This design was run with a modified .lib file in place of the original IHP SG13G2 PDK's. Gate delays, capacitances and power were changed (see the excerpt below), so these are not the results of the original IHP SG13G2. The PDK's .lef, .gds and wire RC files are unchanged.

[src/rtl/spi_master_ctrl.sv]
// spi_master_ctrl: SPI mode-0 master that runs one {we, addr[6:0]} command
// byte plus one data byte per host request, matching the frame format of the
// SPI-to-Wishbone slave bridge. Read data is returned with a one-cycle done_o.
// Build option: define SPI_MASTER_QUEUE_EN to add a one-entry pending request
// slot, so a request can be taken while a frame is still running.
module spi_master_ctrl #(
    parameter int unsigned CLK_DIV = 4,
    parameter int unsigned GAP_CYC = 16
) (
    input  logic       clk,
    input  logic       reset,
    input  logic       req_i,
    input  logic       req_we_i,
    input  logic [6:0] req_addr_i,
    input  logic [7:0] req_data_i,
    output logic       req_rdy_o,
    output logic       busy_o,
    output logic       done_o,
    output logic [7:0] rd_data_o,
    output logic       spi_sck,
    output logic       spi_mosi,
    input  logic       spi_miso,
    output logic       spi_ss
);

    localparam int unsigned CNT_MAX = (GAP_CYC > 2 * CLK_DIV) ? GAP_CYC : 2 * CLK_DIV;
    localparam int unsigned CW      = $clog2(CNT_MAX + 1);
    // SS_SETUP loads CLK_DIV (not CLK_DIV-1): the first cycle after acceptance
    // still has ss high, then ss is low for CLK_DIV cycles before the first rise.
    localparam logic [CW-1:0] SETUP_LD = CW'(CLK_DIV);
    localparam logic [CW-1:0] HALF_LD  = CW'(CLK_DIV - 1);
    localparam logic [CW-1:0] GAP_LD   = CW'(GAP_CYC - 1);
    localparam logic [CW-1:0] SSI_LD   = CW'(2 * CLK_DIV - 1);

    typedef enum logic [2:0] {
        IDLE, SS_SETUP, SHIFT_CMD, GAP, SHIFT_DATA, SS_HOLD, SS_IDLE, DONE
    } state_t;

    state_t        state_q;
    logic [CW-1:0] cnt_q;
    logic [2:0]    bit_q;
    logic [15:0]   tx_q;
    logic [7:0]    rx_q;
    logic          we_q;
    logic          ss_q;
    logic          sck_q;
    logic          mosi_q;
    logic          busy_q;
    logic          done_q;
    logic          rdy_q;
    logic [7:0]    rd_data_q;

`ifdef SPI_MASTER_QUEUE_EN
    logic          pend_valid_q;
    logic [15:0]   pend_frame_q;
`endif

    logic          accept_d;
    logic          launch_d;
    logic [15:0]   req_frame_d;
    logic [15:0]   frame_d;

    // Request acceptance and selection of the frame to launch next
    always_comb begin
        accept_d    = req_i && rdy_q;
        req_frame_d = {req_we_i, req_addr_i, req_we_i ? req_data_i : 8'h00};
        frame_d     = req_frame_d;
        launch_d    = (state_q == IDLE) && accept_d;
`ifdef SPI_MASTER_QUEUE_EN
        if (pend_valid_q) begin
            frame_d  = pend_frame_q;
            launch_d = (state_q == IDLE) || (state_q == DONE);
        end
`endif
    end

    // Frame sequencer: phase timing, shift registers and all registered outputs
    always_ff @(posedge clk) begin
        if (reset) begin
            state_q   <= IDLE;
            cnt_q     <= '0;
            bit_q     <= '0;
            tx_q      <= '0;
            rx_q      <= '0;
            we_q      <= 1'b0;
            ss_q      <= 1'b1;
            sck_q     <= 1'b0;
            mosi_q    <= 1'b0;
            busy_q    <= 1'b0;
            done_q    <= 1'b0;
            rdy_q     <= 1'b1;
            rd_data_q <= '0;
`ifdef SPI_MASTER_QUEUE_EN
            pend_valid_q <= 1'b0;
            pend_frame_q <= '0;
`endif
        end else begin
            done_q <= 1'b0;
            if (cnt_q != '0) cnt_q <= cnt_q - CW'(1);
            case (state_q)
                IDLE, DONE: begin
                    if (launch_d) begin
                        state_q <= SS_SETUP;
                        cnt_q   <= SETUP_LD;
                        tx_q    <= frame_d;
                        we_q    <= frame_d[15];
                        bit_q   <= '0;
                        busy_q  <= 1'b1;
                    end else begin
                        state_q <= IDLE;
                        busy_q  <= 1'b0;
                    end
`ifndef SPI_MASTER_QUEUE_EN
                    rdy_q <= !launch_d;
`endif
                end
                SS_SETUP: begin
                    ss_q   <= 1'b0;
                    mosi_q <= tx_q[15];
                    if (cnt_q == '0) begin
                        state_q <= SHIFT_CMD;
                        sck_q   <= 1'b1;
                        rx_q    <= {rx_q[6:0], spi_miso};
                        cnt_q   <= HALF_LD;
                    end
                end
                SHIFT_CMD, SHIFT_DATA: begin
                    if (cnt_q == '0) begin
                        if (sck_q) begin
                            sck_q  <= 1'b0;
                            tx_q   <= {tx_q[14:0], 1'b0};
                            mosi_q <= tx_q[14];
                            cnt_q  <= HALF_LD;
                        end else if (bit_q == 3'd7) begin
                            bit_q <= '0;
                            if (state_q == SHIFT_CMD) begin
                                state_q <= GAP;
                                cnt_q   <= GAP_LD;
                                rx_q    <= '0;
                            end else begin
                                state_q <= SS_HOLD;
                                cnt_q   <= HALF_LD;
                            end
                        end else begin
                            bit_q <= bit_q + 3'd1;
                            sck_q <= 1'b1;
                            rx_q  <= {rx_q[6:0], spi_miso};
                            cnt_q <= HALF_LD;
                        end
                    end
                end
                GAP: begin
                    if (cnt_q == '0) begin
                        state_q <= SHIFT_DATA;
                        sck_q   <= 1'b1;
                        rx_q    <= {rx_q[6:0], spi_miso};
                        cnt_q   <= HALF_LD;
                    end
                end
                SS_HOLD: begin
                    if (cnt_q == '0) begin
                        state_q <= SS_IDLE;
                        ss_q    <= 1'b1;
                        cnt_q   <= SSI_LD;
                    end
                end
                SS_IDLE: begin
                    if (cnt_q == '0) begin
                        state_q <= DONE;
                        done_q  <= 1'b1;
                        if (!we_q) rd_data_q <= rx_q;
                    end
                end
                default: state_q <= IDLE;
            endcase
`ifdef SPI_MASTER_QUEUE_EN
            // A request that cannot start immediately waits in the slot;
            // the slot only accepts when empty, so store and take never collide.
            if (accept_d && (state_q != IDLE)) begin
                pend_valid_q <= 1'b1;
                pend_frame_q <= req_frame_d;
                rdy_q        <= 1'b0;
            end else if (pend_valid_q && launch_d) begin
                pend_valid_q <= 1'b0;
                rdy_q        <= 1'b1;
            end
`endif
        end
    end

    assign req_rdy_o = rdy_q;
    assign busy_o    = busy_q;
    assign done_o    = done_q;
    assign rd_data_o = rd_data_q;
    assign spi_sck   = sck_q;
    assign spi_mosi  = mosi_q;
    assign spi_ss    = ss_q;

endmodule

[config.mk]
export PLATFORM = ihp-sg13g2
export DESIGN_NAME = spi_master_ctrl
export DESIGN_NICKNAME = d
export VERILOG_FILES = /design/src/rtl/spi_master_ctrl.sv
export SDC_FILE = /design/constraint.sdc
export NUM_CORES = 1
export LEC_CHECK = 0
export BUFFER_PORTS_ARGS = -buffer_cell sg13g2_buf_2
export CAP_MARGIN = 10
export CELL_PAD_IN_SITES_DETAIL_PLACEMENT = 2
export CELL_PAD_IN_SITES_GLOBAL_PLACEMENT = 2
export CORE_MARGIN = 20
export CORE_UTILIZATION = 37
export CTS_CLUSTER_DIAMETER = 50
export DETAILED_ROUTE_END_ITERATION = 10
export GPL_TIMING_DRIVEN = 1
export LIB_FILES = /design/modified/sg13g2_stdcell_typ_1p20V_25C.lib
export PLACE_DENSITY_LB_ADDON = 0.1
export SYNTH_ARGS = -nofsm -noshare
export SYNTH_HDL_FRONTEND = slang
export SYNTH_SLANG_ARGS = --single-unit
[constraint.sdc]
create_clock -name clk -period 3.44 [get_ports clk]
set_clock_uncertainty 0.05 [all_clocks]
set_input_delay 0.172 -clock clk [delete_from_list [all_inputs] [get_ports clk]]
set_output_delay 0.172 -clock clk [all_outputs]
set_load 0.02 [all_outputs]
[ihp-sg13g2_excerpts/config.mk]
# Excerpt of ihp-sg13g2/config.mk
# A value set with ?= is a default, which the design's own settings replace.
export DONT_USE_CELLS += \
sg13g2_lgcp_1 \
sg13g2_sighold \
sg13g2_slgcp_1 \
sg13g2_dfrbp_2
export MIN_ROUTING_LAYER    ?= Metal2
export MAX_ROUTING_LAYER    ?= Metal5
[ihp-sg13g2_excerpts/tech.lef]
# Excerpt of ihp-sg13g2/lef/sg13g2_tech.lef
LAYER Metal2
  TYPE ROUTING ;
  DIRECTION VERTICAL ;
  PITCH 0.48 ;
  WIDTH 0.20 ;
END Metal2
LAYER Metal3
  TYPE ROUTING ;
  DIRECTION HORIZONTAL ;
  PITCH 0.42 ;
  WIDTH 0.20 ;
END Metal3
LAYER Metal4
  TYPE ROUTING ;
  DIRECTION VERTICAL ;
  PITCH 0.48 ;
  WIDTH 0.20 ;
END Metal4
LAYER Metal5
  TYPE ROUTING ;
  DIRECTION HORIZONTAL ;
  PITCH 0.42 ;
  WIDTH 0.20 ;
END Metal5
# Excerpt of ihp-sg13g2/lef/sg13g2_stdcell.lef
SITE CoreSite
  CLASS CORE ;
  SIZE 0.48 BY 3.78 ;
END CoreSite
[ihp-sg13g2_excerpts/setRC.tcl]
# Excerpt of ihp-sg13g2/setRC.tcl
# Resistance in kohm and capacitance in pF, per um of wire. Final timing uses extracted values instead.
set_layer_rc -layer Metal2 -resistance 2.53519E-03 -capacitance 1.69121E-04
set_layer_rc -layer Metal3 -resistance 1.54329E-03 -capacitance 1.82832E-04
set_layer_rc -layer Metal4 -resistance 6.31424E-04 -capacitance 1.66454E-04
set_layer_rc -layer Metal5 -resistance 6.84051E-04 -capacitance 8.57431E-05
set_wire_rc -signal -resistance 2.07259E-03 -capacitance 1.73072E-04
set_wire_rc -clock -resistance 2.48603E-03 -capacitance 1.44812E-04
[ihp-sg13g2_excerpts/modified/cells.lib]
/* modified .lib: these are not the original PDK's values */
/* An excerpt, not the whole library; the values are the modified ones that the flow read. Cells:
   for some kinds of gate, the type with the most total area after synthesis of run 1. Some cells of
   the worst setup path after layout of run 1 are included. Delay tables are given for some arcs of
   that path, cut to the rows and columns near its slews and loads. Of an arc's conditions, only
   those that set its delay on the path are kept. Further tables are examples, with their first few
   index points only. Other cells, attributes and tables are omitted. */
/* /design/modified/sg13g2_stdcell_typ_1p20V_25C.lib (modified) */
library (sg13g2_stdcell_typ_1p20V_25C) {
  delay_model : table_lookup;
  capacitive_load_unit (1,pf);
  leakage_power_unit : "1pW";
  time_unit : "1ns";
  voltage_unit : "1V";
  input_threshold_pct_fall : 50;
  input_threshold_pct_rise : 50;
  nom_voltage : 1.2;
  output_threshold_pct_fall : 50;
  output_threshold_pct_rise : 50;
  slew_lower_threshold_pct_fall : 20;
  slew_lower_threshold_pct_rise : 20;
  slew_upper_threshold_pct_fall : 80;
  slew_upper_threshold_pct_rise : 80;
  power_lut_template (POWER_7x7ds1) {
    variable_1 : input_transition_time;
    variable_2 : total_output_net_capacitance;
  }
  lu_table_template (TIMING_DELAY_7x7ds1) {
    variable_1 : input_net_transition;
    variable_2 : total_output_net_capacitance;
  }
  power_lut_template (passive_POWER_7x1ds1) {
    variable_1 : input_transition_time;
  }
  cell (sg13g2_a21oi_1) {
    area : 9.072;
    cell_leakage_power : 271.31;
    pin (Y) {
      direction : "output";
      function : "!((A1*A2)+B1)";
      timing () {
        related_pin : "B1";
        timing_sense : negative_unate;
        timing_type : combinational;
        when : "(A1 * !A2)";
        cell_rise (TIMING_DELAY_7x7ds1) {
          index_1 ("0.0966, 0.174, 0.3294");
          index_2 ("0.001, 0.0234");
          values ( \
            "0.113644, 0.338859", \
            "0.14002, 0.39229", \
            "0.175601, 0.487707" \
          );
        }
      }
      internal_power () {
        related_pin : "B1";
        rise_power (POWER_7x7ds1) {
          index_1 ("0.0186, 0.0966");
          index_2 ("0.001, 0.0234");
          values ( \
            "0.00306464, 0.00367611", \
            "0.00298341, 0.00333601" \
          );
        }
      }
    }
    pin (A1) {
      direction : "input";
      capacitance : 0.00253169;
    }
    pin (A2) {
      direction : "input";
      capacitance : 0.00256157;
    }
    pin (B1) {
      direction : "input";
      capacitance : 0.00241776;
    }
  }
  cell (sg13g2_and3_1) {
    area : 12.7008;
    cell_leakage_power : 369.588;
    pin (X) {
      direction : "output";
      function : "(A*B*C)";
      timing () {
        related_pin : "A";
        timing_sense : positive_unate;
        timing_type : combinational;
        cell_rise (TIMING_DELAY_7x7ds1) {
          index_1 ("0.0186, 0.0966");
          index_2 ("0.001, 0.0234");
          values ( \
            "0.172609, 0.317775", \
            "0.233664, 0.379811" \
          );
        }
      }
    }
    pin (A) {
      direction : "input";
      capacitance : 0.00200322;
    }
    pin (B) {
      direction : "input";
      capacitance : 0.00198638;
    }
    pin (C) {
      direction : "input";
      capacitance : 0.00199276;
    }
  }
  cell (sg13g2_buf_1) {
    area : 7.2576;
    pin (X) {
      direction : "output";
      function : "A";
      timing () {
        related_pin : "A";
        timing_sense : positive_unate;
        timing_type : combinational;
        cell_fall (TIMING_DELAY_7x7ds1) {
          index_1 ("0.0966, 0.174");
          index_2 ("0.0234, 0.039, 0.0648");
          values ( \
            "0.241631, 0.301044, 0.398693", \
            "0.277889, 0.337487, 0.435395" \
          );
        }
      }
    }
    pin (A) {
      direction : "input";
      capacitance : 0.00235393;
    }
  }
  cell (sg13g2_buf_2) {
    area : 9.072;
    cell_leakage_power : 219.669;
    pin (X) {
      direction : "output";
      function : "A";
    }
    pin (A) {
      direction : "input";
      capacitance : 0.00272403;
    }
  }
  cell (sg13g2_dfrbpq_1) {
    area : 48.9888;
    cell_leakage_power : 735.143;
    pin (Q) {
      direction : "output";
      function : "IQ";
      timing () {
        related_pin : "CLK";
        timing_sense : non_unate;
        timing_type : rising_edge;
        cell_fall (TIMING_DELAY_7x7ds1) {
          index_1 ("0.0186, 0.0966, 0.174");
          index_2 ("0.001, 0.0234, 0.039");
          values ( \
            "0.259199, 0.351318, 0.409468", \
            "0.322382, 0.414713, 0.473093", \
            "0.364857, 0.45714, 0.515456" \
          );
        }
      }
    }
    pin (CLK) {
      direction : "input";
      capacitance : 0.00210496;
      internal_power () {
        rise_power (passive_POWER_7x1ds1) {
          index_1 ("0.0186, 0.0966, 0.174");
          values ( \
            "0.010384, 0.0100209, 0.0100457" \
          );
        }
      }
    }
    pin (D) {
      direction : "input";
      capacitance : 0.00107891;
    }
    pin (RESET_B) {
      direction : "input";
      capacitance : 0.00386586;
    }
    ff (IQ,IQN) {
      clear : "RESET_B'";
      clocked_on : "CLK";
      next_state : "D";
    }
  }
  cell (sg13g2_inv_1) {
    area : 5.4432;
    cell_leakage_power : 125.376;
    pin (Y) {
      direction : "output";
      function : "!(A)";
      timing () {
        related_pin : "A";
        timing_sense : negative_unate;
        timing_type : combinational;
        cell_rise (TIMING_DELAY_7x7ds1) {
          index_1 ("0.0186, 0.0966");
          index_2 ("0.001, 0.0234, 0.039");
          values ( \
            "0.0401012, 0.165549, 0.249867", \
            "0.0776751, 0.248389, 0.336067" \
          );
        }
      }
    }
    pin (A) {
      direction : "input";
      capacitance : 0.00200722;
    }
  }
  cell (sg13g2_mux2_1) {
    area : 18.144;
    cell_leakage_power : 364.582;
    pin (X) {
      direction : "output";
      function : "(!S*A0)+(S*A1)";
      timing () {
        related_pin : "A0";
        timing_sense : positive_unate;
        timing_type : combinational;
        cell_rise (TIMING_DELAY_7x7ds1) {
          index_1 ("0.0186, 0.0966, 0.174");
          index_2 ("0.001, 0.0234, 0.039");
          values ( \
            "0.111978, 0.212073, 0.27499", \
            "0.162314, 0.262881, 0.325934", \
            "0.196567, 0.2984, 0.361656" \
          );
        }
      }
    }
    pin (A0) {
      direction : "input";
      capacitance : 0.00291958;
    }
    pin (A1) {
      direction : "input";
      capacitance : 0.00302884;
    }
    pin (S) {
      direction : "input";
      capacitance : 0.00530283;
    }
  }
  cell (sg13g2_nand2_1) {
    area : 7.2576;
    cell_leakage_power : 111.306;
    pin (Y) {
      direction : "output";
      function : "!(A*B)";
      timing () {
        related_pin : "A";
        timing_sense : negative_unate;
        timing_type : combinational;
        cell_fall (TIMING_DELAY_7x7ds1) {
          index_1 ("0.0966, 0.174");
          index_2 ("0.001, 0.0234");
          values ( \
            "0.0682812, 0.213623", \
            "0.0848468, 0.259545" \
          );
        }
      }
    }
    pin (A) {
      direction : "input";
      capacitance : 0.00225103;
    }
    pin (B) {
      direction : "input";
      capacitance : 0.00232293;
    }
  }
  cell (sg13g2_nor2_1) {
    area : 7.2576;
    cell_leakage_power : 102.825;
    pin (Y) {
      direction : "output";
      function : "!(A+B)";
    }
    pin (A) {
      direction : "input";
      capacitance : 0.00212848;
    }
    pin (B) {
      direction : "input";
      capacitance : 0.00204334;
    }
  }
  cell (sg13g2_nor3_2) {
    area : 16.3296;
    pin (Y) {
      direction : "output";
      function : "!(A+B+C)";
      timing () {
        related_pin : "B";
        timing_sense : negative_unate;
        timing_type : combinational;
        cell_rise (TIMING_DELAY_7x7ds1) {
          index_1 ("0.174, 0.3294, 0.6408");
          index_2 ("0.001, 0.0468, 0.078");
          values ( \
            "0.126642, 0.396103, 0.564531", \
            "0.148617, 0.457105, 0.629653", \
            "0.176245, 0.560073, 0.750227" \
          );
        }
      }
    }
    pin (A) {
      direction : "input";
      capacitance : 0.00403178;
    }
    pin (B) {
      direction : "input";
      capacitance : 0.00402626;
    }
    pin (C) {
      direction : "input";
      capacitance : 0.00390029;
    }
  }
  cell (sg13g2_o21ai_1) {
    area : 9.072;
    cell_leakage_power : 263.411;
    pin (Y) {
      direction : "output";
      function : "!((A1+A2)*B1)";
      timing () {
        related_pin : "B1";
        timing_sense : negative_unate;
        timing_type : combinational;
        when : "(!A1 * A2)";
        cell_fall (TIMING_DELAY_7x7ds1) {
          index_1 ("0.0966, 0.174");
          index_2 ("0.001, 0.0234, 0.039");
          values ( \
            "0.0559374, 0.179746, 0.250848", \
            "0.0679686, 0.216537, 0.292462" \
          );
        }
      }
      internal_power () {
        related_pin : "B1";
        rise_power (POWER_7x7ds1) {
          index_1 ("0.0186, 0.0966");
          index_2 ("0.001, 0.0234, 0.039");
          values ( \
            "0.00162257, 0.00211461, 0.00210731", \
            "0.00147563, 0.00188848, 0.00192582" \
          );
        }
      }
    }
    pin (A1) {
      direction : "input";
      capacitance : 0.00256238;
    }
    pin (A2) {
      direction : "input";
      capacitance : 0.00253886;
    }
    pin (B1) {
      direction : "input";
      capacitance : 0.00243932;
    }
  }
  cell (sg13g2_or4_1) {
    area : 14.5152;
    cell_leakage_power : 153.895;
    pin (X) {
      direction : "output";
      function : "(A+B+C+D)";
      timing () {
        related_pin : "A";
        timing_sense : positive_unate;
        timing_type : combinational;
        cell_rise (TIMING_DELAY_7x7ds1) {
          index_1 ("0.0186, 0.0966, 0.174");
          index_2 ("0.001, 0.0234");
          values ( \
            "0.112808, 0.229109", \
            "0.184752, 0.300797", \
            "0.234466, 0.352574" \
          );
        }
      }
    }
    pin (A) {
      direction : "input";
      capacitance : 0.00212204;
    }
    pin (B) {
      direction : "input";
      capacitance : 0.00204766;
    }
    pin (C) {
      direction : "input";
      capacitance : 0.0020208;
    }
    pin (D) {
      direction : "input";
      capacitance : 0.00195348;
    }
  }
  cell (sg13g2_tiehi) {
    area : 7.2576;
    cell_leakage_power : 72.5826;
    pin (L_HI) {
      direction : "output";
      function : "1";
    }
  }
  cell (sg13g2_xnor2_1) {
    area : 14.5152;
    cell_leakage_power : 249.302;
    pin (Y) {
      direction : "output";
      function : "!(A^B)";
      timing () {
        related_pin : "A";
        timing_sense : non_unate;
        timing_type : combinational;
        cell_rise (TIMING_DELAY_7x7ds1) {
          index_1 ("0.0186, 0.0966");
          index_2 ("0.001, 0.0234");
          values ( \
            "0.084314, 0.288943", \
            "0.127004, 0.338804" \
          );
        }
      }
    }
    pin (A) {
      direction : "input";
      capacitance : 0.00517205;
    }
    pin (B) {
      direction : "input";
      capacitance : 0.00468125;
    }
  }
}
Results with the modified .lib:
# Yosys cells after proc, flatten, opt, wreduce, memory -nomap -nowiden
# Index checks and enable logic that the tools add are counted.
op_classes:
  multipliers: 0
  n_shift: 0
  magnitude_cmp: 0
  n_reduce_logical: 23
  n_addsub: 2
  div_mod_pow: 0
  bitwise_logic: 2
  n_eq_ne: 19
  n_mux: 46
op_table:
  columns: ["operator", "n"]
  rows:
  - ["16-bit two-way mux", 3]
  - ["8-bit two-way mux", 6]
  - ["3-bit two-way mux", 12]
  - ["5-bit two-way mux", 7]
  - ["16-bit case mux with 2 select lines", 1]
  - ["5-bit case mux with 4 select lines", 1]
  - ["2-bit inequality test (second input constant)", 9]
  - ["3-bit case mux with 6 select lines", 1]
  - ["8-bit case mux with 2 select lines", 1]
  - ["3-bit equality test (second input constant)", 5]
  - ["1-bit two-way mux", 9]
  - ["3-bit AND reduction", 3]
  - ["4-bit AND reduction", 2]
  - ["2-bit nonzero test", 4]
  - ["2-bit OR reduction", 4]
  - ["7-bit AND reduction", 1]
  - ["3-bit by 2-bit equality test with 1-bit output (second input constant)", 2]
  - ["1-bit case mux with 2 select lines", 3]
  - ["3-bit case mux with 2 select lines", 1]
  - ["5-bit logical NOT", 1]
  - ["5-bit AND reduction", 1]
  - ["5-bit nonzero test", 1]
  - ["5-bit by 1-bit subtractor with 5-bit output (second input constant)", 1]
  - ["4-bit two-way mux", 1]
  - ["other kinds (9)", 12]
totals:
  rom_bits: 0
  regBits: 50
  inputBits: 20
  memories: 0
  latchBits: 0
  mem_bits_rw: 0

# Logic depth before layout (Yosys ltp)
# Gate-level depths: netlist of run 1.
logic_depth:
  ltp_word: 6
  ltp_mapped: 8
  depth_no_buf: 5

# Worst setup path after synthesis of run 1
# OpenSTA, ideal clock, no wires.
synth_timing:
  kind: "register to register"
  startpoint: "register state_q[2]"
  endpoint: "register tx_q[10]"
  setup_ns: 0.216
  synth_period_minus_slack_ns: 1.843
  arrival_ns: 1.577
  setup_slack_ns: 1.597
  required_time_ns: 3.174
  stages_incl_launch_ff: 7
  cell_sequence: "dfrbpq_1 > buf_16 > nand2b_1 > a221oi_1 > o21ai_1 > buf_4 > o21ai_1"
synth_between:
  elab_chain_len: 4
  elab_cells_between_ends: 13
  cone_classes: "eq/ne (6); mux (1); reduce/logical (6)"
synth_lines:
  columns: ["item", "line_no", "text"]
  rows:
  - ["from (decl)", "39", "state_t state_q;"]
  - ["from (signal assigned)", "80", "state_q <= IDLE;"]
  - ["from (signal assigned)", "103", "state_q <= SS_SETUP;"]
  - ["from (signal assigned)", "110", "state_q <= IDLE;"]
  - ["3-bit by 2-bit equality test with 1-bit output, or another cell as far along", "100", "case (state_q)"]
  - ["2-bit OR reduction / 1-bit logical AND (equally long branches)", "100, 68", null]
  - ["2-bit inequality test (no source line) / 2-bit nonzero test (equally long branches)", null, null]
  - ["4-bit AND reduction (no source line)", null, null]
  - ["to (signal assigned)", "105", "tx_q <= frame_d;"]
  - ["to (signal assigned)", "131", "tx_q <= {tx_q[14:0], 1'b0};"]
  - ["to (decl)", "42", "logic [15:0] tx_q;"]
# Parallel ways exist; a longest one is shown, timed or not.
# A chain may end at the register's enable or synchronous reset.

# Worst setup path after layout of run 1
layout_timing:
  startpoint: "register state_q[0]"
  endpoint: "register tx_q[12]"
# The elaborated chain is that of the path after synthesis.

# Cells and area after synthesis of run 1, for the excerpt's cell types
synth_cell_usage:
  columns: ["lib_cell", "n", "total_area_um2"]
  rows:
  - ["dfrbpq_1", 50, 2449.4]
  - ["o21ai_1", 35, 317.5]
  - ["a21oi_1", 27, 244.9]
  - ["mux2_1", 11, 199.6]
  - ["nand2_1", 25, 181.4]
  - ["inv_1", 27, 147.0]
  - ["nor2_1", 18, 130.6]
  - ["and3_1", 7, 88.9]
  - ["buf_2", 6, 54.4]
  - ["buf_1", 5, 36.3]
  - ["or4_1", 2, 29.0]
  - ["xnor2_1", 2, 29.0]
  - ["nor3_2", 1, 16.3]
  - ["tiehi", 1, 7.3]
  - ["types not in the excerpt (20)", 73, 852.7]
  - ["all cells", 290, 4784.5]

# Slew, load and delay along the final worst setup path of run 1
# With extracted wires. A load is pins plus wire; the timer also models wire resistance, so a delay can differ from the table's value at that load.
layout_launch:
  kind: "register to register"
  launch_clk_at_ns: 0.4206
layout_path_arcs:
  columns: ["lib_cell", "arc", "edge_in_out", "input_wire_delay_ns", "in_slew_ns", "fanout", "load_cap_pF", "cell_delay_ns", "t_out_ns"]
  rows:
  - ["dfrbpq_1", "CLK->Q", "rise->fall", 0.0000, 0.0761, 6, 0.0216, 0.3902, 0.8109]
  - ["buf_1", "A->X", "fall->fall", 0.0004, 0.1239, 8, 0.0301, 0.2798, 1.0910]
  - ["a21oi_1", "B1->Y", "fall->rise", 0.0001, 0.1693, 1, 0.0050, 0.1834, 1.2745]
  - ["o21ai_1", "B1->Y", "rise->fall", 0.0000, 0.1431, 8, 0.0348, 0.2553, 1.5299]
  - ["nor3_2", "B->Y", "fall->rise", 0.0006, 0.2480, 6, 0.0269, 0.2998, 1.8303]
  - ["buf_1", "A->X", "rise->rise", 0.0003, 0.2767, 5, 0.0192, 0.3043, 2.1348]
  - ["buf_1", "A->X", "rise->rise", 0.0004, 0.1519, 5, 0.0208, 0.2664, 2.4016]
  - ["nand2_1", "A->Y", "rise->fall", 0.0002, 0.1583, 1, 0.0043, 0.1064, 2.5082]
  - ["o21ai_1", "B1->Y", "fall->rise", 0.0000, 0.0769, 1, 0.0024, 0.0543, 2.5625]
layout_path_end:
  arrival_ns: 2.5625
  required_time_ns: 3.5960
  setup_slack_ns: 1.0335

Results with the modified .lib:
==> impl_results.md, run 1 <==
- Fmax: 416 MHz
- Num CTS Buffers: 9
- R2R Path Start: state_q[0]$_SDFFE_PP0P_
- Avg Cell Area, Syn: 16.5 µm²
- Worst min path class: in2reg
- CTS max path bufs: 2
- Worst setup path startpoint: state_q[0]$_SDFFE_PP0P_
- Post-Syn Instances: 290
- Ant. Diodes: 0
- Setup CP Type: reg2reg
- DR vias: 2129
- Hold Vio Cnt, Final: 0
- First-pass GRT wire length: 14700 µm
- Vias in the first global route: 2373
- Largest family of logic cells by synthesized area: simple AND/OR/NAND/NOR gates
- Post-synth cell types: 34
- PwrDens: 269 mW/mm²
- Std-Cell Rows: 29
- Simple-gate share of the synthesized area: 20.0%
- Vias/cell: 5.40
- Max-fanout violation count: 0
- Fin. max-slew vios: 0
- Routed Antenna Nets: 0
- Drt wl/cell: 23.4 µm
- Top FF cell, synth: dfrbpq_1
- Final setup viols: 0
- Arr. time, crit path: 2560 ps
- Initial antenna violation count: 0
- Compound-Gate Fraction of Synth Area: between 10% and 20%
- DRC: 0
- Top post-synthesis cells by count: dfrbpq_1 (50), o21ai_1 (35), a21oi_1 (27), inv_1 (27), nand2_1 (25)
- Die width: 154 µm
- Top-count cell post-synth: dfrbpq_1
- Dominant cells by area after synthesis: dfrbpq_1 (51%), o21ai_1 (6.6%), a21oi_1 (5.1%)
- 1st-pass router iterations: 4
- CTS tree: built
- Layout overhead on the synthesized area: 16.9%
- Max-cap viol count: 0
- Grt ovf: 0
- Dpl hpwl: 7070 µm
- Share of cells above drive strength 1: 11.9%
- Crit share post-route: ~70%
- Final GP Congestion: between 0.4 and 0.5
- I/O pin count: 34
- Yosys warning total: 1
- Yosys top cell by area: dfrbpq_1
- Worst Setup End Kind: flip-flop
- CTS sink cnt: 50
- Well Taps: 0
- Gr usage total: 5.40%
- Die Span Y: 154 µm
- Relative slew slack: 73.5%
- Min cycle time layout: ~2400 ps
- Net count, final: 410
- Origin of the worst min-delay path: reset
- DRT iter0 DRCs: 64
- Post-synthesis mux area share: 4.17%
- Xor and xnor area share after synthesis: 0.910%
- Post-CTS Setup Inserts: 0
- Worst Tran Pin Value: around 660 ps
- Starting Density: 38.5%
- Worst VDD drop: 2890 µV
- Share of the synthesized area in the top cell type: 51.2%
- Port-buffer cells: 33
- Seq cells post-synth: 50
- Required @ worst endpoint: between 3000 and 4000 ps
- Largest net degree at the start of global routing: 9
- Clock Latency Late Sink: 440 ps
- H-tree Lvls: 3
- Final WL: around 9200 µm
- Startpoint Class: flip-flop
- Core area: between 0.01 and 0.015 mm²
- RSZ-0062 raised after global routing: no
- Worst Path Max Fanout: 8
- Fin Setup TNS: 0 ps
- Final Util: 45.0%
- CTS clk-pin slew, worst paths: 90 ps
- Status: complete, no violations
- Lkg Pwr: approximately 560 nW
- Root buffer cell: buf_4
- Seq/Total Area, Yosys: 51.2%
- Mapped Area: approximately 0.0048 mm²
- Die area: 0.0236 mm²
routing by layer:
| layer | wire length (µm) | part of all wire (%) | global-route usage [%] |
|---|---|---|---|
| Metal5 | 0 | 0 | 0 |
| Metal4 | 81 | 0.88 | 0 |
| Metal2 | 5230 | 57 | 14.1 |
| Metal3 | 3900 | 42 | 8.23 |
report_power, final:
part | total (mW) | switching, mW | internal (mW)
Sequential | 0.882 | 0.0375 | 0.844
Clock | 0.236 | 0.119 | 0.116
Combinational | 0.386 | 0.224 | 0.162
through the flow:
stage	worst slack, ps	instances	power [mW]	hold slack [ps]	cell area (µm²)
after floorplan	1600	339	1.19	301	5140
after global routing	732	394	1.59	17.7	5590
after detailed placement	1030	377	1.29	434	5390
after CTS	979	394	1.52	15.2	5590
after global placement	1070	377	1.28	422	5390
final	1030	394	1.50	26.7	5590
worst max-delay path, cell delays in order (launching register included):
cell and delay (ps):
dfrbpq_1 390, buf_1 280, a21oi_1 180, o21ai_1 260, nor3_2 300, buf_1 300
buf_1 270, nand2_1 110, o21ai_1 50
registers in the layout, summed over array words and instances (netlist names):
signal	cells
cnt_q	5
bit_q	3
we_q	1
req_rdy_o	1
done_o	1
busy_o	1
spi_ss	1
state_q	3
rx_q	8
spi_sck	1
tx_q	16
spi_mosi	1
rd_data_o	8
path summary, 6_finish.rpt:
kind / slack (ps) / cells after the start / to
min: 30 / 2 / state_q[2]$_SDFFE_PP0P_
max: 1030 / 8 / tx_q[12]$_SDFFE_PP0P_
max reg2reg: 1030 / 8 / tx_q[12]$_SDFFE_PP0P_
min reg2reg: 460 / 2 / tx_q[1]$_SDFFE_PP0P_
kinds of logic (layout without fill, tap and decap cells):
family / count (synthesis) / after routing
mux: 11 / 11
flops: 50 / 50
compound gates: 79 / 79
buf+inv: 42 / 97
xor+xnor: 3 / 3
other cells: 1 / 50
simple gates: 104 / 104
layout by cell type, fill, tap and decap left out:
cell	count
a21o_1	9
a21oi_1	27
a21oi_2	1
a221oi_1	4
a22oi_1	3
and2_1	5
and3_1	7
buf_1	26
buf_2	33
buf_4	9
dfrbpq_1	50
dlygate4sd3_1	2
inv_1	27
mux2_1	11
nand2_1	25
nand2b_1	14
nand3_1	3
nand3b_1	2
nand4_1	4
nor2_1	18
nor2_2	1
nor2b_1	3
nor3_1	11
nor3_2	1
nor4_1	2
nor4_2	2
o21ai_1	35
or2_1	3
or3_1	1
or4_1	2
tiehi	50
xnor2_1	2
xor2_1	1
layout make-up:
cell class              instances  area (µm²)
flip-flops and latches         50        2450
clock buffers                  15         174
tie cells                      50         363
multi-input cells             197        1980
inverters                      27         147
repair buffers                 55         477
fillers                       836        6820
what timing repair did:
| item | 4_1_cts | 5_1_grt |
|---|---|---|
| endpoints found under the hold margin | 2 | 0 |
| hold buffers | 2 | 0 |
| resized for setup | 0 | 0 |
No activity file was read; power rests on OpenSTA's default activity.
==> inputs of run 2 (changes only) <==
- ABC_AREA: default -> 1
- CORE_UTILIZATION: 37 -> 33
- clock period: 3.44 -> 2.12 ns (I/O delays scaled with it)
Results with the modified .lib:
==> run 2 against run 1 <==
Net effect:
- die area is 11% higher
- via count is 10% higher
- clock power is 67% higher
- critical path type unchanged
- critical endpoint is now rx_q[2]$_SDFFE_PP0P_
- largest cell class unchanged
==> impl_results.md, run 2 <==
- Status: complete, no violations (unchanged)
- Clock Latency Late Sink: 450 ps (was 440 ps)
- DRC: 0 (unchanged)
- Routed Antenna Nets: 0 (unchanged)
- Simple-gate share of the synthesized area: 30.0% (was 20.0%)
- Die Span Y: 162 µm (was 154 µm)
- First-pass GRT wire length: 16600 µm (was 14700 µm)
- Xor and xnor area share after synthesis: 0.295% (was 0.910%)
- Drt wl/cell: 21.7 µm (was 23.4 µm)
- Largest net degree at the start of global routing: 9 (unchanged)
- Layout overhead on the synthesized area: 25.8% (was 16.9%)
- Post-route cell area: 0.00618 mm² (was 0.00559 mm²)
- Initial antenna violation count: 0 (unchanged)
- Arr. time, crit path: 2170 ps (was 2560 ps)
- CTS tree: built (unchanged)
- Worst path slowest cell: dfrbpq_2 (was dfrbpq_1)
- Largest Register: tx_q (unchanged)
- PwrDens: 484 mW/mm² (was 269 mW/mm²)
- Startpoint Class: flip-flop (unchanged)
- CTS sink cnt: 50 (unchanged)
- Worst Setup End Kind: flip-flop (unchanged)
- H-tree Lvls: 3 (unchanged)
- Gr usage total: 5.54% (was 5.40%)
- Net count, final: 492 (was 410)
- Worst Tran Pin Value: 302 ps (was 664 ps)
- Final Non-Filler Cells: 476 (was 394)
- Seq cells post-synth: 50 (unchanged)
- Largest family of logic cells by synthesized area: simple AND/OR/NAND/NOR gates (unchanged)
- Core area: 0.0142 mm² (was 0.0124 mm²)
- DRT iter0 DRCs: 50 (was 64)
- Dominant cells by area after synthesis: dfrbpq_1 (50%), nor2_1 (11%), o21ai_1 (7.0%) (was dfrbpq_1 (51%), o21ai_1 (6.6%), a21oi_1 (5.1%))
- Fillers: 997 (was 836)
- Top-count cell post-synth: nor2_1 (was dfrbpq_1)
- Max-cap viol count: 0 (unchanged)
- Final GP Congestion: 0.480 (was 0.478)
- Avg Cell Area, Syn: 14.1 µm² (was 16.5 µm²)
- Most frequent cells in the layout: nor2_1 (72), tiehi (50), dfrbpq_1 (45), buf_2 (39), o21ai_1 (38) (was dfrbpq_1 (50), tiehi (50), o21ai_1 (35), buf_2 (33))
- Fin Setup TNS: 0 ps (unchanged)
- Fmax: 508 MHz (was 416 MHz)
- Port-buffer cells: 33 (unchanged)
- Share of the synthesized area in the top cell type: 49.8% (was 51.2%)
- Worst Path Max Fanout: 8 (unchanged)
- Well Taps: 0 (unchanged)
- Die width: 162 µm (was 154 µm)
- Hold_ws: 10.2 ps (was 26.7 ps)
- Ant. Diodes: 0 (unchanged)
- Worst VDD drop: 4530 µV (was 2890 µV)
- Dpl hpwl: 7800 µm (was 7070 µm)
- Max FFs per register: 16 (unchanged)
- I/O pin count: 34 (unchanged)
- Num CTS Buffers: 9 (unchanged)
- CP peak stage delay: 380 ps (was 390 ps)
- Lkg Pwr: 654 nW (was 560 nW)
- Relative slew slack: 87.9% (was 73.5%)
- Yosys warning total: 1 (unchanged)
- Setup CP Type: reg2reg (unchanged)
- Post-synthesis mux area share: 0% (was 4.17%)
- Share of cells above drive strength 1: 19.3% (was 11.9%)
- Top post-synthesis cells by count: nor2_1 (72), dfrbpq_1 (50), o21ai_1 (38) (was dfrbpq_1 (50), o21ai_1 (35), a21oi_1 (27), inv_1 (27), nand2_1 (25))
- Vias/cell: 4.92 (was 5.40)
- Post-DP Area: 0.00566 mm² (was 0.00539 mm²)
- Top FF cell, synth: dfrbpq_1 (unchanged)
- Seq/Total Area, Yosys: 49.8% (was 51.2%)
- Max-fanout violation count: 0 (unchanged)
- Compound-Gate Fraction of Synth Area: 11.5% (was 16.3%)
- Final Util: 43.5% (was 45.0%)
- Post-Syn Instances: 348 (was 290)
- Root buffer cell: buf_4 (unchanged)
- Die area: 0.0263 mm² (was 0.0236 mm²)
- Crit share post-route: 92.9% (was 70.0%)
- Worst path most repeated cell: nor2_1 (was buf_1)
- DR vias: 2342 (was 2129)
- Hold Vio Cnt, Final: 0 (unchanged)
- Grt ovf: 0 (unchanged)
- Starting Density: 34.6% (was 38.5%)
- Post-placement cell count: 440 (was 377)
- Std-Cell Rows: 31 (was 29)
- Worst min path class: in2reg (unchanged)
- Post-synth cell types: 26 (was 34)
- Mapped Area: 0.00492 mm² (was 0.00478 mm²)
- CTS max path bufs: 2 (unchanged)
- Most common cell after layout, fill and taps aside: nor2_1
- Yosys top cell by area: dfrbpq_1 (unchanged)
- Worst path cell trace: buf_2, nor3_2, nor2_2, nand3_1, nand3_1, buf_8, nor2_1, nor2_1, nor2_1 (was buf_1, a21oi_1, o21ai_1, nor3_2, buf_1, buf_1, nand2_1, o21ai_1)
- Fin. max-slew vios: 0 (unchanged)
- Vias in the first global route: 2639 (was 2373)
- CTS clk-pin slew, worst paths: 90 ps (about the same)
- 1st-pass router iterations: 4 (unchanged)
- Final setup viols: 0 (unchanged)
- Final WL: 10300 µm (was 9210 µm)
- Required @ worst endpoint: 2320 ps (was 3600 ps)
- Min cycle time layout: 1970 ps (was 2410 ps)
==> run 2: worst paths after layout <==
| path | startpoint | endpoint | slack (ps) | cells past startpoint |
|---|---|---|---|---|
| worst min-delay path | req_addr_i[0] | tx_q[8]$_SDFFE_PP0P_ | 10 | 4 |
| worst max register to register | state_q[2]$_SDFFE_PP0P_ | rx_q[2]$_SDFFE_PP0P_ | 150 | 9 |
| worst max-delay path | state_q[2]$_SDFFE_PP0P_ | rx_q[2]$_SDFFE_PP0P_ | 150 | 9 |
| worst min register to register | tx_q[12]$_SDFFE_PP0P_ | tx_q[12]$_SDFFE_PP0P_ | 440 | 2 |
==> run 2: report_power, final <==
part	switching [mW]	internal (mW)
Combinational	0.625	0.467
Sequential	0.0663	1.44
Clock	0.204	0.188
==> run 2: critical path: cells and delay by family, from the launching register on <==
kind / cells / cell delay [ps]
and+or+nand+nor: 7 / 950
buffers and inverters: 2 / 400
DFF: 1 / 380
==> run 2: per-stage QoR <==
stage	setup slack [ps]	power [mW]
after floorplan	478	2.17
after detailed placement	-63.2	2.51
after global placement	-36.9	2.47
after CTS	7.77	2.92
final	150	2.99
after global routing	-38.8	3.22
==> run 2: cells by family after synthesis <==
family,count (synthesis)
xor gates and xnor gates,1
DFF,50
buffers and inverters,55
other,1
AOI/OAI and AO/OA,62
and+or+nand+nor,179
==> run 2: final cells by class <==
type                            count  area [µm²]  area share [%]
Clock buffer                       15         174            2.82
Inverter                           43         274            4.43
Multi-Input combinational cell    242        2070            33.5
Sequential cell                    50        2460            39.8
Tie cell                           50         363            5.87
Timing Repair Buffer               76         840            13.6
==> run 2: routing by layer <==
metal / routed length, µm / global-route usage (%)
Metal2: 6090 / 14.4
Metal3: 4190 / 8.43
Metal5: 0 / 0
Metal4: 49 / 0.0348
==> run 2: repair_timing <==
| item | in CTS | in global routing |
|---|---|---|
| endpoints found under the setup margin | 19 | 33 |
| hold buffers | 8 | 1 |
| setup buffers | 0 | 12 |
| endpoints found under the hold margin | 11 | 1 |
| pin swaps | 0 | 7 |
| gates resized for setup | 4 | 16 |
==> inputs of run 3 (changes only) <==
- CELL_PAD_IN_SITES_DETAIL_PLACEMENT: 2 -> default
- CELL_PAD_IN_SITES_GLOBAL_PLACEMENT: 2 -> default
- CORE_UTILIZATION: 33 -> 37
- PLACE_DENSITY: default -> 0.64
- PLACE_DENSITY_LB_ADDON: 0.1 -> default
Results with the modified .lib:
==> run 3 against run 2 <==
Net effect:
- sequential share of layout area rose by 2.2 points
- sequential power about the same
- critical path depth unchanged
- utilization increased by 3.1 points
- first-iteration DRC count increased by 32%
- global-route usage is 0.65 points lower
- die area shrank 8.2%
- worst hold slack better by 16 ps
- critical path type unchanged
==> impl_results.md, run 3 (synthesized netlist as in run 2, its figures left out) <==
- Dpl hpwl: 6480 µm (was 7800 µm)
- RSZ-0062 raised after global routing: yes
- 1st-pass router iterations: 5 (was 4)
- Total Power: 2.76 mW (was 2.99 mW)
- Routed Antenna Nets: 0 (unchanged)
- Relative slew slack: 86.9% (was 87.9%)
- PwrDens: 472 mW/mm² (was 484 mW/mm²)
- Vias in the first global route: 2371 (was 2639)
- Max-fanout violation count: 0 (unchanged)
- Final setup viols: 0 (unchanged)
- CTS sink cnt: 50 (unchanged)
- Vias/cell: 5.03 (was 4.92)
- Port-buffer cells: 33 (unchanged)
- Max FFs per register: 16 (unchanged)
- Startpoint Class: flip-flop (unchanged)
- Final Util: 46.5% (was 43.5%)
- Min cycle time layout: 1970 ps (about the same)
- Largest net degree at the start of global routing: 9 (unchanged)
- Die width: 155 µm (was 162 µm)
- Required @ worst endpoint: 2290 ps (was 2320 ps)
- Worst VDD drop: 15100 µV (was 4530 µV)
- Final WL: 8310 µm (was 10300 µm)
- CTS tree: built (unchanged)
- H-tree Lvls: 3 (unchanged)
- Pre-CTS WS: 119 ps (was -63.2 ps)
- Worst Setup End Kind: flip-flop (unchanged)
- Die area: 0.0241 mm² (was 0.0263 mm²)
- Worst setup margin: 150 ps (about the same)
- Die Span Y: 155 µm (was 162 µm)
- Net count, final: 475 (was 492)
- Arr. time, crit path: 2140 ps (was 2170 ps)
- I/O pin count: 34 (unchanged)
- Fin. max-slew vios: 0 (unchanged)
- Setup CP Type: reg2reg (unchanged)
- Worst Tran Pin Value: 328 ps (was 302 ps)
- DRC: 0 (unchanged)
- First-pass GRT wire length: 13500 µm (was 16600 µm)
- Status: complete, no violations (unchanged)
- Clock Latency Late Sink: 440 ps (was 450 ps)
- Root buffer cell: buf_4 (unchanged)
- Core area: 0.0126 mm² (was 0.0142 mm²)
- Most common cell after layout, fill and taps aside: nor2_1 (unchanged)
- Starting Density: 39.1% (was 34.6%)
- DR vias: 2309 (was 2342)
- Initial antenna violation count: 0 (unchanged)
- Share of cells above drive strength 1: 17.0% (was 19.3%)
- Well Taps: 0 (unchanged)
- Fmax: 508 MHz (about the same)
- Final GP Congestion: 0.495 (was 0.480)
- Layout overhead on the synthesized area: 19.0% (was 25.8%)
- Lkg Pwr: 559 nW (was 654 nW)
- Most frequent cells in the layout: nor2_1 (72), tiehi (50), dfrbpq_1 (48), buf_2 (41), o21ai_1 (38) (was nor2_1 (72), tiehi (50), dfrbpq_1 (45), buf_2 (39), o21ai_1 (38))
- Largest Register: tx_q (unchanged)
- DRT iter0 DRCs: 66 (was 50)
- Crit share post-route: 92.9% (about the same)
- Hold Vio Cnt, Final: 0 (unchanged)
- Std-Cell Rows: 29 (was 31)
- Max-cap viol count: 0 (unchanged)
- Worst Path Max Fanout: 8 (unchanged)
- Num CTS Buffers: 9 (unchanged)
- Worst min path class: in2reg (unchanged)
- Gr usage total: 4.90% (was 5.54%)
- CTS max path bufs: 2 (unchanged)
- Ant. Diodes: 0 (unchanged)
- Grt ovf: 0 (unchanged)
- CTS clk-pin slew, worst paths: 80 ps (was 90 ps)
- Drt wl/cell: 18.1 µm (was 21.7 µm)
run 3: per-stage QoR:
step / hold slack, ps / TNS, ps / std cells / instance area, µm²
floorplan: 248 / 0 / 397 / 5270
global placement: 367 / 0 / 439 / 5590
CTS: 7.86 / 0 / 458 / 5830
finish: 26.6 / 0 / 459 / 5850
global route: 13.5 / -9.52 / 459 / 5850
detailed placement: 355 / 0 / 439 / 5590
run 3: area by class of cell:
| cell class | count | area, µm² |
|---|---|---|
| Clock buffer | 15 | 174 |
| Timing Repair Buffer | 59 | 539 |
| Inverter | 43 | 267 |
| Multi-Input combinational cell | 242 | 2060 |
| Tie cell | 50 | 363 |
| Fill cell | 799 | 6720 |
| Sequential cell | 50 | 2450 |
run 3: per-layer routing:
layer	wire length, µm	track usage [%]	up-vias	share of wire, %
Metal5	0	0	-	0
Metal4	141	0	0	1.7
Metal3	3520	7.39	33	42
Metal2	4650	12.9	969	56
Metal1	-	-	1307	-
run 3: what timing repair did:
item	4_1_cts	5_1_grt
endpoints found under the setup margin	0	27
hold buffers	4	0
endpoints found under the hold margin	8	0
setup buffers	0	1
gates resized for setup	0	8
run 3: where the power goes:
group          switching [mW]  internal (mW)  total [mW]
clock                   0.184          0.188       0.372
combinational           0.534          0.351       0.885
sequential             0.0695           1.44        1.51
total                   0.787           1.98        2.76
run 3: path summary, 6_finish.rpt:
check	startpoint	to	cells after the start	slack (ps)
max	cnt_q[0]$_SDFF_PP0_	rd_data_o[4]$_SDFFE_PP0P_	9	150
min reg2reg	tx_q[13]$_SDFFE_PP0P_	tx_q[13]$_SDFFE_PP0P_	2	440
max reg2reg	cnt_q[0]$_SDFF_PP0_	rd_data_o[4]$_SDFFE_PP0P_	9	150
min	req_addr_i[2]	tx_q[10]$_SDFFE_PP0P_	4	30
run 3: worst max-delay path, cell delays in order, from the launching register on:
cell and delay (ps):
dfrbpq_1 380, nor2_2 110, nand2_2 100, nor2_2 100, nand2_2 180, inv_4 150
nand3_1 180, buf_1 300, o21ai_1 150, a21oi_1 80
